This design was run with a modified .lib file in place of the original IHP SG13G2 PDK's. Gate delays, capacitances and power were changed (see the excerpt below), so these are not the results of the original IHP SG13G2. The PDK's .lef, .gds and wire RC files are unchanged.

--- config.mk ---
export PLATFORM = ihp-sg13g2
export DESIGN_NAME = mem_arbiter
export DESIGN_NICKNAME = d
export VERILOG_FILES = /design/src/rtl/mem_pkg.sv /design/src/rtl/rr_arb2.sv /design/src/rtl/mem_arbiter.sv
export SDC_FILE = /design/constraint.sdc
export NUM_CORES = 1
export LEC_CHECK = 0
export ABC_AREA = 1
export BUFFER_PORTS_ARGS = -buffer_cell sg13g2_buf_1
export CAP_MARGIN = 0
export CORE_MARGIN = 35
export CORE_UTILIZATION = 40
export CTS_CLUSTER_DIAMETER = 150
export DETAILED_ROUTE_END_ITERATION = 6
export LIB_FILES = /design/modified/sg13g2_stdcell_typ_1p20V_25C.lib
export PLACE_DENSITY_LB_ADDON = 0.3
export SLEW_MARGIN = 40
export SYNTH_ARGS = -nofsm -noshare
export SYNTH_HDL_FRONTEND = slang
export SYNTH_SLANG_ARGS = --single-unit
--- constraint.sdc ---
create_clock -name Clk -period 1 [get_ports Clk]
set_input_delay 0.2 -clock Clk [delete_from_list [all_inputs] [get_ports Clk]]
set_output_delay 0.2 -clock Clk [all_outputs]
set_load 0.03 [all_outputs]
--- src/rtl/mem_pkg.sv ---
// Shared types for the fetch/data memory arbiter: FSM states, access sizes,
// bus direction encoding and the per-requester transfer descriptor.
package mem_pkg;

    typedef enum logic [1:0] {
        IDLE    = 2'd0,
        WAIT    = 2'd1,
        RELEASE = 2'd2
    } arbState_t;

    typedef enum logic [1:0] {
        BYTE = 2'b00,
        HALF = 2'b01,
        WORD = 2'b10
    } dataType_t;

    localparam logic RW_READ  = 1'b1;
    localparam logic RW_WRITE = 1'b0;

    // Requester slots in the req/gnt vectors
    localparam int GNT_FETCH = 0;
    localparam int GNT_DATA  = 1;

    typedef struct packed {
        logic      rw;
        logic [7:0] addr;
        logic [31:0] wdata;
        dataType_t dtype;
    } memReq_t;

endpackage

--- src/rtl/rr_arb2.sv ---
// Two-way round-robin selector: a lone requester always wins, a tie goes to
// the slot that was not granted last (last: 0 = slot 0, 1 = slot 1).
module rr_arb2 (
    input  logic       Clk,
    input  logic       Reset_n,
    input  logic [1:0] req,
    input  logic       last,
    output logic [1:0] gnt
);

    assign gnt[0] = req[0] & (~req[1] | last);
    assign gnt[1] = req[1] & (~req[0] | ~last);

    gntOneHot: assert property (@(posedge Clk) disable iff (!Reset_n) !(&gnt));

endmodule

--- src/rtl/mem_arbiter.sv ---
// Arbitrates an instruction-fetch port and a data port onto one ram256x32
// MOV/MOC handshake, with a cycle timeout while waiting for the RAM.
module mem_arbiter
    import mem_pkg::*;
#(
    parameter int TIMEOUT = 16
) (
    input  logic        Clk,
    input  logic        Reset_n,
    input  logic        IReq,
    input  logic [7:0]  IAddr,
    output logic [31:0] IRdata,
    output logic        IDone,
    input  logic        DReq,
    input  logic        DRW,
    input  logic [7:0]  DAddr,
    input  logic [31:0] DWdata,
    input  logic [1:0]  DType,
    output logic [31:0] DRdata,
    output logic        DDone,
    output logic        Err,
    output logic        MOV,
    output logic        ReadWrite,
    output logic [7:0]  Address,
    output logic [31:0] DataIn,
    output logic [1:0]  DataType,
    input  logic [31:0] DataOut,
    input  logic        MOC
);

    localparam logic [3:0] CNT_LAST = 4'(TIMEOUT - 1);

    arbState_t  state;
    logic [3:0] cnt;
    logic       lastGnt;
    logic       curData;
    logic [1:0] reqVec;
    logic [1:0] gnt;
    memReq_t    selReq;

    assign reqVec[GNT_FETCH] = IReq;
    assign reqVec[GNT_DATA]  = DReq;

    rr_arb2 uArb (
        .Clk     (Clk),
        .Reset_n (Reset_n),
        .req     (reqVec),
        .last    (lastGnt),
        .gnt     (gnt)
    );

    // Fetches are always full-word reads with no write data
    always_comb begin
        selReq = '{rw: RW_READ, addr: IAddr, wdata: '0, dtype: WORD};
        if (gnt[GNT_DATA])
            selReq = '{rw: DRW, addr: DAddr, wdata: DWdata, dtype: dataType_t'(DType)};
    end

    always_ff @(posedge Clk) begin
        if (!Reset_n) begin
            state     <= IDLE;
            MOV       <= 1'b0;
            ReadWrite <= RW_READ;
            Address   <= '0;
            DataIn    <= '0;
            DataType  <= WORD;
            IRdata    <= '0;
            DRdata    <= '0;
            IDone     <= 1'b0;
            DDone     <= 1'b0;
            Err       <= 1'b0;
            cnt       <= '0;
            lastGnt   <= 1'b1;
            curData   <= 1'b0;
        end else begin
            IDone <= 1'b0;
            DDone <= 1'b0;
            Err   <= 1'b0;
            case (state)
                IDLE: begin
                    // A RAM still finishing a previous cycle must drop MOC first
                    if (|gnt && !MOC) begin
                        Address   <= selReq.addr;
                        ReadWrite <= selReq.rw;
                        DataIn    <= selReq.wdata;
                        DataType  <= selReq.dtype;
                        MOV       <= 1'b1;
                        curData   <= gnt[GNT_DATA];
                        lastGnt   <= gnt[GNT_DATA];
                        cnt       <= '0;
                        state     <= WAIT;
                    end
                end
                WAIT: begin
                    if (MOC) begin
                        MOV   <= 1'b0;
                        state <= RELEASE;
                        if (curData) begin
                            DDone <= 1'b1;
                            if (ReadWrite == RW_READ)
                                DRdata <= DataOut;
                        end else begin
                            IDone  <= 1'b1;
                            IRdata <= DataOut;
                        end
                    end else if (cnt == CNT_LAST) begin
                        MOV   <= 1'b0;
                        Err   <= 1'b1;
                        state <= RELEASE;
                        if (curData)
                            DDone <= 1'b1;
                        else
                            IDone <= 1'b1;
                    end else begin
                        cnt <= cnt + 4'd1;
                    end
                end
                RELEASE: begin
                    if (!MOC)
                        state <= IDLE;
                end
                default: state <= IDLE;
            endcase
        end
    end

endmodule
--- ihp-sg13g2_excerpts/config.mk ---
# From ihp-sg13g2/config.mk (excerpt)
# A value set with ?= is a default, which the design's own settings replace.
export DONT_USE_CELLS += \
sg13g2_lgcp_1 \
sg13g2_sighold \
sg13g2_slgcp_1 \
sg13g2_dfrbp_2
export CORE_MARGIN ?= 17.5
export PLACE_DENSITY ?= 0.65
export MIN_ROUTING_LAYER    ?= Metal2
export MAX_ROUTING_LAYER    ?= Metal5
--- ihp-sg13g2_excerpts/tech.lef ---
# From ihp-sg13g2/lef/sg13g2_tech.lef (excerpt)
LAYER Metal2
  TYPE ROUTING ;
  DIRECTION VERTICAL ;
  PITCH 0.48 ;
  WIDTH 0.20 ;
END Metal2
LAYER Metal3
  TYPE ROUTING ;
  DIRECTION HORIZONTAL ;
  PITCH 0.42 ;
  WIDTH 0.20 ;
END Metal3
LAYER Metal4
  TYPE ROUTING ;
  DIRECTION VERTICAL ;
  PITCH 0.48 ;
  WIDTH 0.20 ;
END Metal4
LAYER Metal5
  TYPE ROUTING ;
  DIRECTION HORIZONTAL ;
  PITCH 0.42 ;
  WIDTH 0.20 ;
END Metal5
# From ihp-sg13g2/lef/sg13g2_stdcell.lef (excerpt)
SITE CoreSite
  CLASS CORE ;
  SIZE 0.48 BY 3.78 ;
END CoreSite
--- ihp-sg13g2_excerpts/setRC.tcl ---
# From ihp-sg13g2/setRC.tcl (excerpt)
# kohm/um and pF/um, for estimates until the routed wires are extracted.
set_layer_rc -layer Metal2 -resistance 2.53519E-03 -capacitance 1.69121E-04
set_layer_rc -layer Metal3 -resistance 1.54329E-03 -capacitance 1.82832E-04
set_layer_rc -layer Metal4 -resistance 6.31424E-04 -capacitance 1.66454E-04
set_layer_rc -layer Metal5 -resistance 6.84051E-04 -capacitance 8.57431E-05
set_wire_rc -signal -resistance 2.07259E-03 -capacitance 1.73072E-04
set_wire_rc -clock -resistance 2.48603E-03 -capacitance 1.44812E-04
--- ihp-sg13g2_excerpts/modified/cells.lib ---
/* Modified .lib (not the original IHP SG13G2 values) */
/* Excerpt of the modified library that the flow read. Cells: for some kinds of gate, the type with
   the most instances after synthesis of run 1. Some cells of the worst setup path after synthesis
   of run 1 are included. Some of that path's arcs have their delay table, with only the index
   points near the path's slews and loads. The other tables are samples, cut to their first index
   points. Everything else is left out. */
/* /design/modified/sg13g2_stdcell_typ_1p20V_25C.lib (modified) */
library (sg13g2_stdcell_typ_1p20V_25C) {
  delay_model : table_lookup;
  capacitive_load_unit (1,pf);
  leakage_power_unit : "1pW";
  time_unit : "1ns";
  voltage_unit : "1V";
  input_threshold_pct_fall : 50;
  input_threshold_pct_rise : 50;
  nom_voltage : 1.2;
  output_threshold_pct_fall : 50;
  output_threshold_pct_rise : 50;
  slew_lower_threshold_pct_fall : 20;
  slew_lower_threshold_pct_rise : 20;
  slew_upper_threshold_pct_fall : 80;
  slew_upper_threshold_pct_rise : 80;
  power_lut_template (POWER_7x7ds1) {
    variable_1 : input_transition_time;
    variable_2 : total_output_net_capacitance;
  }
  lu_table_template (TIMING_DELAY_7x7ds1) {
    variable_1 : input_net_transition;
    variable_2 : total_output_net_capacitance;
  }
  power_lut_template (passive_POWER_7x1ds1) {
    variable_1 : input_transition_time;
  }
  cell (sg13g2_a21oi_1) {
    area : 9.072;
    cell_leakage_power : 113.332;
    pin (Y) {
      direction : "output";
      function : "!((A1*A2)+B1)";
      timing () {
        related_pin : "A1";
        timing_sense : negative_unate;
        timing_type : combinational;
        cell_rise (TIMING_DELAY_7x7ds1) {
          index_1 ("0.0186, 0.0966, 0.174");
          index_2 ("0.001, 0.0234");
          values ( \
            "0.0239242, 0.0911385", \
            "0.0370504, 0.107693", \
            "0.0442357, 0.121611" \
          );
        }
      }
      internal_power () {
        related_pin : "B1";
        rise_power (POWER_7x7ds1) {
          index_1 ("0.0186, 0.0966");
          index_2 ("0.001, 0.0234");
          values ( \
            "0.00343946, 0.0041257", \
            "0.00334829, 0.00374402" \
          );
        }
      }
    }
    pin (A1) {
      direction : "input";
      capacitance : 0.00316462;
    }
    pin (A2) {
      direction : "input";
      capacitance : 0.00320196;
    }
    pin (B1) {
      direction : "input";
      capacitance : 0.0030222;
    }
  }
  cell (sg13g2_buf_8) {
    area : 23.5872;
    cell_leakage_power : 325.564;
    pin (X) {
      direction : "output";
      function : "A";
      timing () {
        related_pin : "A";
        timing_sense : positive_unate;
        timing_type : combinational;
        cell_rise (TIMING_DELAY_7x7ds1) {
          index_1 ("0.0186, 0.0966");
          index_2 ("0.001, 0.1872");
          values ( \
            "0.0419028, 0.0965332", \
            "0.0702589, 0.125771" \
          );
        }
      }
    }
    pin (A) {
      direction : "input";
      capacitance : 0.00839446;
    }
  }
  cell (sg13g2_dfrbpq_1) {
    area : 48.9888;
    cell_leakage_power : 515.621;
    pin (Q) {
      direction : "output";
      function : "IQ";
      timing () {
        related_pin : "CLK";
        timing_sense : non_unate;
        timing_type : rising_edge;
        cell_rise (TIMING_DELAY_7x7ds1) {
          index_1 ("0.0186, 0.0966, 0.174");
          index_2 ("0.001, 0.0234");
          values ( \
            "0.0797191, 0.112994", \
            "0.0988803, 0.132448", \
            "0.111972, 0.145478" \
          );
        }
      }
    }
    pin (CLK) {
      direction : "input";
      capacitance : 0.00307434;
      internal_power () {
        rise_power (passive_POWER_7x1ds1) {
          index_1 ("0.0186, 0.0966");
          values ( \
            "0.0149132, 0.0143917" \
          );
        }
      }
    }
    pin (D) {
      direction : "input";
      capacitance : 0.00157578;
    }
    pin (RESET_B) {
      direction : "input";
      capacitance : 0.00564619;
    }
    ff (IQ,IQN) {
      clear : "RESET_B'";
      clocked_on : "CLK";
      next_state : "D";
    }
  }
  cell (sg13g2_inv_1) {
    area : 5.4432;
    cell_leakage_power : 31.5016;
    pin (Y) {
      direction : "output";
      function : "!(A)";
      timing () {
        related_pin : "A";
        timing_sense : negative_unate;
        timing_type : combinational;
        cell_rise (TIMING_DELAY_7x7ds1) {
          index_1 ("0.0186, 0.0966");
          index_2 ("0.001, 0.0234");
          values ( \
            "0.010488, 0.0432974", \
            "0.020315, 0.0649633" \
          );
        }
      }
    }
    pin (A) {
      direction : "input";
      capacitance : 0.00212191;
    }
  }
  cell (sg13g2_nand2_1) {
    area : 7.2576;
    cell_leakage_power : 74.746;
    pin (Y) {
      direction : "output";
      function : "!(A*B)";
      internal_power () {
        related_pin : "B";
        rise_power (POWER_7x7ds1) {
          index_1 ("0.0186, 0.0966");
          index_2 ("0.001, 0.0234");
          values ( \
            "0.00195651, 0.00210449", \
            "0.0018035, 0.00196796" \
          );
        }
      }
    }
    pin (A) {
      direction : "input";
      capacitance : 0.00317452;
    }
    pin (B) {
      direction : "input";
      capacitance : 0.00327593;
    }
  }
  cell (sg13g2_nand2_2) {
    area : 10.8864;
    pin (Y) {
      direction : "output";
      function : "!(A*B)";
      timing () {
        related_pin : "A";
        timing_sense : negative_unate;
        timing_type : combinational;
        cell_fall (TIMING_DELAY_7x7ds1) {
          index_1 ("0.0186, 0.0966");
          index_2 ("0.001, 0.0468, 0.078");
          values ( \
            "0.0144347, 0.0668132, 0.101392", \
            "0.0253054, 0.0883402, 0.123339" \
          );
        }
      }
    }
    pin (A) {
      direction : "input";
      capacitance : 0.00615078;
    }
    pin (B) {
      direction : "input";
      capacitance : 0.00628444;
    }
  }
  cell (sg13g2_nor2_2) {
    area : 10.8864;
    cell_leakage_power : 117.761;
    pin (Y) {
      direction : "output";
      function : "!(A+B)";
      timing () {
        related_pin : "B";
        timing_sense : negative_unate;
        timing_type : combinational;
        cell_rise (TIMING_DELAY_7x7ds1) {
          index_1 ("0.0186, 0.0966");
          index_2 ("0.001, 0.0234");
          values ( \
            "0.0267124, 0.0854128", \
            "0.044363, 0.114588" \
          );
        }
      }
    }
    pin (A) {
      direction : "input";
      capacitance : 0.00441052;
    }
    pin (B) {
      direction : "input";
      capacitance : 0.00425928;
    }
  }
  cell (sg13g2_o21ai_1) {
    area : 9.072;
    cell_leakage_power : 125.374;
    pin (Y) {
      direction : "output";
      function : "!((A1+A2)*B1)";
      timing () {
        related_pin : "A1";
        timing_sense : negative_unate;
        timing_type : combinational;
        cell_rise (TIMING_DELAY_7x7ds1) {
          index_1 ("0.0186, 0.0966, 0.174");
          index_2 ("0.001, 0.0234, 0.039");
          values ( \
            "0.0581521, 0.194555, 0.287956", \
            "0.082953, 0.222748, 0.316395", \
            "0.0990791, 0.246876, 0.340865" \
          );
        }
      }
    }
    pin (A1) {
      direction : "input";
      capacitance : 0.00364127;
    }
    pin (A2) {
      direction : "input";
      capacitance : 0.00360785;
    }
    pin (B1) {
      direction : "input";
      capacitance : 0.0034664;
    }
  }
  cell (sg13g2_tiehi) {
    area : 7.2576;
    cell_leakage_power : 43.5496;
    pin (L_HI) {
      direction : "output";
      function : "1";
    }
  }
}
(results with the modified .lib)
; ---- After elaboration in Yosys (flattened, before gate mapping)
; Cells that the tools add are included.
[word_totals]
wordCells = 67
reg_bits = 119
output_inout_bits = 111
in_bits = 88
[op_classes]
addsub = 1
muxes = 21
eq_ne = 8
bitwise = 10
n_reduce_logical = 13
[ops]
columns = cell, count
row1 = $mux W43, 1
row2 = $mux W4, 3
row3 = $mux W1, 10
row4 = $reduce_and A3 Y1, 3
row5 = $mux W2, 4
row6 = $ne A2 B2 Y1 const B, 4
row7 = $pmux W4 S2, 1
row8 = $reduce_and A4 Y1, 2
row9 = $not A1 Y1, 6
row10 = $pmux W2 S3, 1
row11 = $add A4 B1 Y4 const B, 1
row12 = $eq A4 B4 Y1 const B, 1
row13 = $reduce_and A2 Y1, 2
row14 = $ne A3 B3 Y1 const B, 1
row15 = $reduce_or A3 Y1, 1
row16 = $and A1 B1 Y1, 2
row17 = $eq A2 B1 Y1 const B, 1
row18 = $eq A2 B2 Y1 const B, 1
row19 = $logic_not A2 Y1, 1
row20 = $or A1 B1 Y1, 2
row21 = $pmux W1 S2, 1
row22 = $reduce_bool A2 Y1, 1
row23 = $reduce_or A2 Y1, 1
row24 = $logic_and A1 B1 Y1, 1
row25 = $logic_not A1 Y1, 1

; ---- Depth between registers and ports, before layout
; Gate-level depths: netlist of run 1.
[logic_depth]
ltp_word = 7
ltp_mapped = 11
ltp_nobuf = 9

; ---- Modules after synthesis
; Synthesis of run 1 repeated with hierarchy kept, for this count alone.
[hier_totals]
cells_unflattened = 565
area_unflattened_um2 = 9951.9
[by_module_without_submodules]
columns = module, seq_area_each_um2, n_inst, cells_per_inst, area_each_um2
row1 = mem_arbiter, 5829.7, 1, 560, 9899.3
row2 = rr_arb2, 0.0, 1, 5, 52.6

; ---- Worst setup path before layout of run 1
; OpenSTA, ideal clock, no wires.
[synth_path]
kind = input-to-reg
startpoint = in DReq
endpoint = reg DataIn[10]
arrival_time_ns = 0.536
path_buffers = 3
setup_ns = 0.057
path_slack_ns = 0.407
required_time_ns = 0.943
stages = 10
cell_sequence = inv_1 > nand2b_1 > nand2_2 > buf_8 > inv_8 > nor2_2 > buf_8 > buf_16 > nand2_2 > nand2_2
[synth_between]
elab_chain_len = 6
word_cells_on_any_way = 8
classes_between = 1 x mux / 4 x bitwise / 3 x reduce/logical
[synth_lines]
columns = element, line
row1 = "start, declared", mem_arbiter.sv:14  ; input logic DReq,
row2 = $not A1 Y1, rr_arb2.sv:11  ; assign gnt[0] = req[0] & (~req[1] | last);
row3 = $or A1 B1 Y1, rr_arb2.sv:11
row4 = $and A1 B1 Y1, rr_arb2.sv:11
row5 = $reduce_or A2 Y1, mem_arbiter.sv:82  ; if (|gnt && !MOC) begin
row6 = $logic_and A1 B1 Y1, mem_arbiter.sv:82
row7 = $reduce_and A2 Y1 (no source line), --
row8 = "end signal, assigned", mem_arbiter.sv:85  ; DataIn <= selReq.wdata;
row9 = "end, declared", mem_arbiter.sv:25  ; output logic [31:0] DataIn,
; Parallel ways exist; a longest one is shown, timed or not.
; A chain may end at the register's enable or synchronous reset.

; ---- Final worst setup path of run 1
[layout_path]
startpoint = reg ReadWrite
endpoint = out ReadWrite
[layout_lines]
columns = element, line
row1 = "start, declared", mem_arbiter.sv:23  ; output logic ReadWrite,
row2 = "start signal, assigned", mem_arbiter.sv:84  ; ReadWrite <= selReq.rw;
; No word-level cell between the ends.

; ---- Cells and area after synthesis of run 1, for the excerpt's cell types
[synth_cell_usage]
columns = cell_type, count, area_um2
row1 = dfrbpq_1, 119, 5829.7
row2 = nand2_1, 104, 754.8
row3 = a21oi_1, 73, 662.3
row4 = nand2_2, 62, 675.0
row5 = inv_1, 21, 114.3
row6 = buf_8, 20, 471.7
row7 = nor2_2, 3, 32.7
row8 = o21ai_1, 2, 18.1
row9 = tiehi, 1, 7.3
row10 = types not in the excerpt (14), 167, 1647.5
row11 = total, 572, 10213.3

; ---- Cell delays on the worst setup path before layout of run 1
; OpenSTA, ideal clock, no wires.
[synth_path_start]
kind = input-to-reg
port_arrival_ns = 0.2000
[synth_arcs]
columns = cell_type, pins, edge_in_out, in_slew_ns, output_load_pF, cell_delay_ns, t_out_ns
row1 = inv_1, A->Y, fall->rise, 0.0000, 0.0066, 0.0156, 0.2156
row2 = nand2b_1, B->Y, rise->fall, 0.0158, 0.0060, 0.0302, 0.2458
row3 = nand2_2, B->Y, fall->rise, 0.0256, 0.0085, 0.0197, 0.2655
row4 = buf_8, A->X, rise->rise, 0.0166, 0.0448, 0.0540, 0.3195
row5 = inv_8, A->Y, rise->fall, 0.0266, 0.0137, 0.0110, 0.3305
row6 = nor2_2, B->Y, fall->rise, 0.0067, 0.0085, 0.0432, 0.3737
row7 = buf_8, A->X, rise->rise, 0.0457, 0.0671, 0.0712, 0.4449
row8 = buf_16, A->X, rise->rise, 0.0354, 0.0625, 0.0572, 0.5022
row9 = nand2_2, A->Y, rise->fall, 0.0226, 0.0060, 0.0208, 0.5230
row10 = nand2_2, B->Y, fall->rise, 0.0190, 0.0016, 0.0133, 0.5363
[synth_path_end]
arrival_time_ns = 0.5363
required_time_ns = 0.9428
path_slack_ns = 0.4065

(results with the modified .lib)
==> results of run 1 <==
cell type report:
class | count | share of cell area (%)
multi-input cells | 384 | 24.6
inverters | 30 | 1.47
tie cells | 119 | 6.21
flip-flops and latches | 119 | 41.9
repair buffers | 256 | 14.0
clock buffers | 58 | 11.8
worst max-delay path by stage:
stage | to | slack, ns
floorplan | DataIn[10] | 0.41
global placement | DRdata[17] | 0.17
detailed placement | DRdata[16] | 0.15
CTS | ReadWrite | 0.29
global route | DRdata[16] | 0.24
finish | ReadWrite | 0.31
registers in the layout (all words and copies together) (netlist names):
register and count:
Address 8, DDone 1, DRdata 32, DataIn 32, DataType 2, Err 1
IDone 1, IRdata 32, MOV 1, ReadWrite 1, cnt 4, curData 1
lastGnt 1, state 2
stage by stage:
stage	std cells	utilization [%]	cell area, µm²
final	966	56.3	13900
after global routing	966	56.3	13900
after CTS	966	56.3	13900
after detailed placement	908	49.7	12300
after global placement	908	49.7	12300
after floorplan	690	-	11100
cells by family after synthesis:
group / count (synthesis) / synth area share (%)
buf+inv: 68 / 9.34
simple gates: 308 / 26.7
other cells: 1 / 0.0711
compound gates: 76 / 6.80
flops: 119 / 57.1
layer usage:
metal / wire (µm) / track usage, % / up-vias
Metal1: - / - / 2577
Metal2: 11400 / 13.2 / 2027
Metal3: 13300 / 12.1 / 16
Metal4: 51 / 0 / 0
Metal5: 0 / 0 / -
cells in the final DEF, fill, tap and decap left out:
| cell type | n |
|---|---|
| a21oi_2 | 1 |
| inv_2 | 4 |
| nand2b_1 | 75 |
| nand3b_1 | 1 |
| a21oi_1 | 73 |
| tiehi | 119 |
| o21ai_1 | 2 |
| buf_2 | 6 |
| buf_16 | 16 |
| buf_8 | 36 |
| nor3_1 | 1 |
| nand2_2 | 62 |
| buf_1 | 242 |
| nand3_1 | 60 |
| buf_4 | 14 |
| nand4_1 | 1 |
| dfrbpq_1 | 119 |
| inv_8 | 1 |
| nor2_1 | 1 |
| nand2_1 | 104 |
| inv_1 | 21 |
| nor2_2 | 3 |
| inv_4 | 4 |
power groups by stage:
stage | combinational [mW] | clock [mW] | sequential, mW
after detailed placement | 0.822 | 0 | 9.05
final | 0.820 | 9.38 | 9.00
after floorplan | 0.496 | 0 | 9.15
after global routing | 0.909 | 9.77 | 9.01
after global placement | 0.819 | 0 | 9.05
after CTS | 0.825 | 9.49 | 9.00
==> impl_metrics.env, run 1 <==
export IMPL_netlist_instances=572
export IMPL_worstPathArrival_ns=0.49
export IMPL_start_util_pct=41.4
export IMPL_gp_congestion=0.597
export IMPL_crit_buf_inv=1
export IMPL_worstHoldStart="DType[0]"
export IMPL_chipWidth_um=230
export IMPL_fp_dieH_um=230
export IMPL_area_growth_pct=36.2
export IMPL_cp_end_kind="output pin"
export IMPL_diodes=0
export IMPL_internal_power_mw=16.8
export IMPL_cts_made_buffers=49
export IMPL_critPathSlowestCell="buf_1"
export IMPL_io_pins=199
export IMPL_max_freq_ghz=1.45
export IMPL_drive_gt1_share_pct=15.2
export IMPL_first_pass_iters=4
export IMPL_postCtsSetupBuffers=0
export IMPL_yosysMostFrequentCell="dfrbpq_1"
export IMPL_crit_family="buffers and inverters"
export IMPL_grt_pass1_wl_mm=36.6
export IMPL_ys_seq_elements=119
export IMPL_tapCellCount=0
export IMPL_hold_viol=0
export IMPL_synth_top_area_share_pct=57.1
export IMPL_holdPathEnd="DataType[0]"
export IMPL_cts_tree="built"
export IMPL_grt_max_degree=17
export IMPL_leakagePower_nw=562
export IMPL_maxCapViolations=0
export IMPL_clockBufferDepth=3
export IMPL_cts_root_buffer_cell="buf_8"
export IMPL_yosysSeqAreaShare_pct=57.1
export IMPL_multi_input_area_um2=3420
export IMPL_power_switching_fraction_pct=12.6
export IMPL_max_stage_delay_ns=0.13
export IMPL_hold_depth=3
export IMPL_clk_latency_ns=0.26
export IMPL_synth_largest_area_cell="dfrbpq_1"
export IMPL_timing_rr_end="DRdata[5]"
export IMPL_status="complete, but fails checks"
export IMPL_r2r_slack_ns=0.33
export IMPL_cts_resized=0
export IMPL_crit_path_max_fanout=3
export IMPL_finalCritPeriodShare_pct=69.0
export IMPL_setup_violations=0
export IMPL_tns_ns=0
export IMPL_htree_levels=5
export IMPL_path_depth=1
export IMPL_grt_pass1_vias=5080
export IMPL_cts_sinks=119
export IMPL_crit_required_ns=0.80
export IMPL_antenna_found_initial=0
export IMPL_tightest_slew_ns=0.187
export IMPL_fin_ws_ns=0.310
export IMPL_ff2ff_path_depth=9
export IMPL_fin_worst_skew_ns=0.00332
export IMPL_dieArea_um2=52800
export IMPL_syn_avg_cell_area_um2=17.9
export IMPL_cts_clk_slew_worst_paths_ns=0.02
export IMPL_dp_hpwl_mm=20.7
export IMPL_port_buffers=198
export IMPL_p_clk_share_pct=48.9
export IMPL_crit_start="ReadWrite"
export IMPL_synth_cell_types=23
export IMPL_synth_area_leaders="dfrbpq_1 (57%), nand2_1 (7.4%), nand2b_1 (6.7%)"
export IMPL_rsz0062_at_grt="no"
export IMPL_drt_wirelength_per_cell_um=25.7
export IMPL_path_class="register to output pin"
export IMPL_synth_warnings=1
export IMPL_timing_rr_start="state[1]"
export IMPL_syn_area_um2=10200
export IMPL_p_sw_mw=2.43
export IMPL_startpoint_type="register"
export IMPL_slew_headroom_pct=92.5
export IMPL_rows=41
export IMPL_nNetsFinal=1047
export IMPL_core_um2=24700
export IMPL_overflow=0
export IMPL_drt_iter0_markers=187
export IMPL_violations="fanout limit"
export IMPL_crit_chain="buf_1"
export IMPL_ir_drop_mv=13.2
export IMPL_fillCellCount=1395
export IMPL_regArea_um2=5830
export IMPL_viasPerCell=4.78
export IMPL_hold_buffers=0
export IMPL_track_usage_pct=6.30
export IMPL_p_per_area_nw_per_um2=1380
export IMPL_pre_cts_ws_ns=0.153
export IMPL_slew_viol_final=0
export IMPL_drtAntennaViolNets=0
export IMPL_drc=0
export IMPL_holdCritPathClass="input pin to register"
export IMPL_power_mw=19.2
export IMPL_synth_top_cells_by_count="dfrbpq_1 (119), nand2_1 (104), nand2b_1 (75)"
export IMPL_finalWirelength_mm=24.8
export IMPL_drv_fanout=1
export IMPL_pwr_share_comb_pct=4.3
export IMPL_p_seq_share_pct=46.9
export IMPL_period_minus_slack_ns=0.690
export IMPL_synthFlopType="dfrbpq_1"
export IMPL_holdWs_ns=0.0371
export IMPL_num_vias=4620
(Power assumes the default switching activity.)
==> run 2, diff against run 1 <==
--- a/config.mk
+++ b/config.mk
@@ -5,7 +5,7 @@
 export SDC_FILE = /design/constraint.sdc
 export NUM_CORES = 1
 export LEC_CHECK = 0
-export ABC_AREA = 1
+export ABC_AREA = 0
 export BUFFER_PORTS_ARGS = -buffer_cell sg13g2_buf_1
 export CAP_MARGIN = 0
 export CORE_MARGIN = 35
==> constraint.sdc (replaced) <==
create_clock -name Clk -period 0.8 [get_ports Clk]
set_input_delay 0.16 -clock Clk [delete_from_list [all_inputs] [get_ports Clk]]
set_output_delay 0.16 -clock Clk [all_outputs]
set_load 0.03 [all_outputs]
(results with the modified .lib)
==> run 2 against run 1 <==
Against the previous run: the flow still finishes with violations (fanout limit); sequential share of layout area is 3.1 points lower; register-to-register slack worse by 0.21 ns; clock skew is 0.0020 ns higher; non-clock buffer count is 88 higher; sequential power is 26% higher; critical path depth is 6 higher; die area is 3.0% lower; highest routed layer unchanged; synthesized cell count is 3.8% lower; critical endpoint is now DRdata[11]; power is 28% higher; cell count is 5.7% higher; count of clock-buffer cells in the layout stayed put.
==> impl_metrics.env, run 2 <==
export IMPL_setup_violations=0
export IMPL_netlist_instances=550
export IMPL_port_buffers=198
export IMPL_ir_drop_mv=15.0
export IMPL_cts_made_buffers=49
export IMPL_synth_largest_area_cell="dfrbpq_1"
export IMPL_wl_metal4_um=614
export IMPL_dp_hpwl_mm=21.3
export IMPL_yosysSeqAreaShare_pct=59.6
export IMPL_mostFrequentLayoutCells="buf_1 (250), dfrbpq_1 (119), tiehi (119)"
export IMPL_dieArea_um2=51200
export IMPL_synth_comb_area_leader="simple AND/OR/NAND/NOR gates"
export IMPL_maxCapViolations=0
export IMPL_io_pins=199
export IMPL_worstPathArrival_ns=0.88
export IMPL_period_minus_slack_ns=0.677
export IMPL_fillCellCount=1156
export IMPL_final_common_cell="buf_1"
export IMPL_synth_warnings=1
export IMPL_leakagePower_nw=474
export IMPL_slew_headroom_pct=93.7
export IMPL_cts_clk_slew_worst_paths_ns=0.02
export IMPL_tightest_slew_ns=0.157
export IMPL_synth_top_area_share_pct=59.6
export IMPL_antenna_found_initial=0
export IMPL_postCtsSetupBuffers=0
export IMPL_clockBufferDepth=3
export IMPL_violations="fanout limit"
export IMPL_multi_input_area_um2=3340
export IMPL_regArea_um2=5830
export IMPL_num_vias=5277
export IMPL_grt_pass1_vias=5674
export IMPL_gp_congestion=0.579
export IMPL_drt_iter0_markers=277
export IMPL_drc=0
export IMPL_viasPerCell=5.17
export IMPL_finalWirelength_mm=28.1
export IMPL_drt_wirelength_per_cell_um=27.6
export IMPL_ys_seq_elements=119
export IMPL_wl_metal3_mm=14.0
export IMPL_drtAntennaViolNets=0
export IMPL_fin_worst_skew_ns=0.00532
export IMPL_hold_depth=3
export IMPL_area_growth_pct=53.8
export IMPL_synth_compound_area_share_pct=12.1
export IMPL_finalCritPeriodShare_pct=84.6
export IMPL_synthXorXnorAreaFrac_pct=0
export IMPL_synth_area_leaders="dfrbpq_1 (60%), a21oi_1 (10%), nand2_1 (7.6%)"
export IMPL_nNetsFinal=1102
export IMPL_hold_viol=0
export IMPL_p_per_area_nw_per_um2=1630
export IMPL_crit_path_max_fanout=8
export IMPL_syn_avg_cell_area_um2=17.8
export IMPL_top_regs="DRdata: 32 flops, DataIn: 32 flops, IRdata: 32 flops"
export IMPL_cts_tree="built"
export IMPL_cts_root_buffer_cell="buf_8"
export IMPL_metal2_length_mm=13.5
export IMPL_yosysMostFrequentCell="dfrbpq_1"
export IMPL_synth_simple_area_share_pct=22.1
export IMPL_ff2ff_path_depth=7
export IMPL_track_usage_pct=7.21
export IMPL_cts_resized=0
export IMPL_tns_ns=0
export IMPL_cts_sinks=119
export IMPL_synthFlopType="dfrbpq_1"
export IMPL_path_class="register to register"
export IMPL_overflow=0
export IMPL_crit_required_ns=1.00
export IMPL_max_freq_ghz=1.48
export IMPL_synth_top_cells_by_count="dfrbpq_1 (119), a21oi_1 (108), nand2_1 (103)"
export IMPL_drv_fanout=1
export IMPL_grt_pass1_wl_mm=41.5
export IMPL_status="complete, but fails checks"
export IMPL_holdWs_ns=0.0142
export IMPL_tapCellCount=0
export IMPL_slew_viol_final=0
export IMPL_rows=40
export IMPL_fp_dieH_um=226
export IMPL_grt_max_degree=17
export IMPL_syn_area_um2=9780
export IMPL_diodes=0
export IMPL_synth_cell_types=22
export IMPL_startpoint_type="register"
export IMPL_first_pass_iters=4
export IMPL_start_util_pct=41.4
export IMPL_rsz0062_at_grt="no"
export IMPL_cp_end_kind="register"
export IMPL_core_um2=23600
export IMPL_clk_latency_ns=0.26
export IMPL_chipWidth_um=226
export IMPL_holdCritPathClass="input pin to register"
export IMPL_hold_buffers=64
export IMPL_drive_gt1_share_pct=9.01
export IMPL_synth_mux_area_share_pct=0
export IMPL_htree_levels=5
## run 2: cell types whose count changed after synthesis, sizes merged, moves of 2 or more
cell	delta
a21oi	+34
and4	+2
buf	+11
inv	-22
nand2	-63
nand2b	-8
nand3	-55
nand3b	+9
nand4	+40
nor2b	+2
nor3	+4
o21ai	+20
or3	+2
## run 2: where the power goes
group	internal [mW]	switching, mW	total (mW)
Combinational	0.736	0.724	1.46
Clock	9.39	2.40	11.8
Sequential	11.2	0.0657	11.3
Total	21.3	3.19	24.5
## run 2: worst paths after layout
path                end  slack, ns        from
max          DRdata[11]       0.12    state[0]
min          DataIn[13]       0.01  DWdata[13]
max reg2reg  DRdata[11]       0.12    state[0]
min reg2reg  DataIn[31]       0.14  DataIn[31]
## run 2: layout make-up
class,count,area share (%)
Clock buffer,58,10.9
Inverter,8,0.290
Tie cell,119,5.75
Multi-Input combinational cell,373,22.2
Timing Repair Buffer,344,22.1
Sequential cell,119,38.8
## run 2: cells by family after synthesis
family | Yosys count
and+or+nand+nor | 243
AOI/OAI and AO/OA | 130
DFF | 119
buffers and inverters | 57
other | 1
## run 2: through the flow
step / power [mW] / worst slack, ns / area, µm² / std cells / utilization, %
2_1_floorplan: 12.0 / 0.142 / 10600 / 668 / -
3_3_place_gp: 12.5 / 0.0594 / 12400 / 899 / 52.4
3_5_place_dp: 12.5 / 0.0467 / 12400 / 899 / 52.4
4_1_cts: 24.6 / 0.107 / 15000 / 1021 / 63.7
5_1_grt: 25.1 / 0.0599 / 15000 / 1021 / 63.7
6_report: 24.5 / 0.123 / 15000 / 1021 / 63.7
## run 2: layer usage
metal	part of all wire (%)	vias to the layer above	track usage, %
Metal1	-	2807	-
Metal2	48	2389	16.3
Metal3	50	81	12.7
Metal4	2.2	0	0.159
Metal5	0	-	0
## run 2: worst max-delay path: stages, from the launching register on
cell      delay, ns
dfrbpq_1       0.11
nor2b_2        0.09
and4_1         0.14
buf_8          0.07
buf_1          0.07
buf_8          0.06
nand2_1        0.03
a21oi_1        0.04
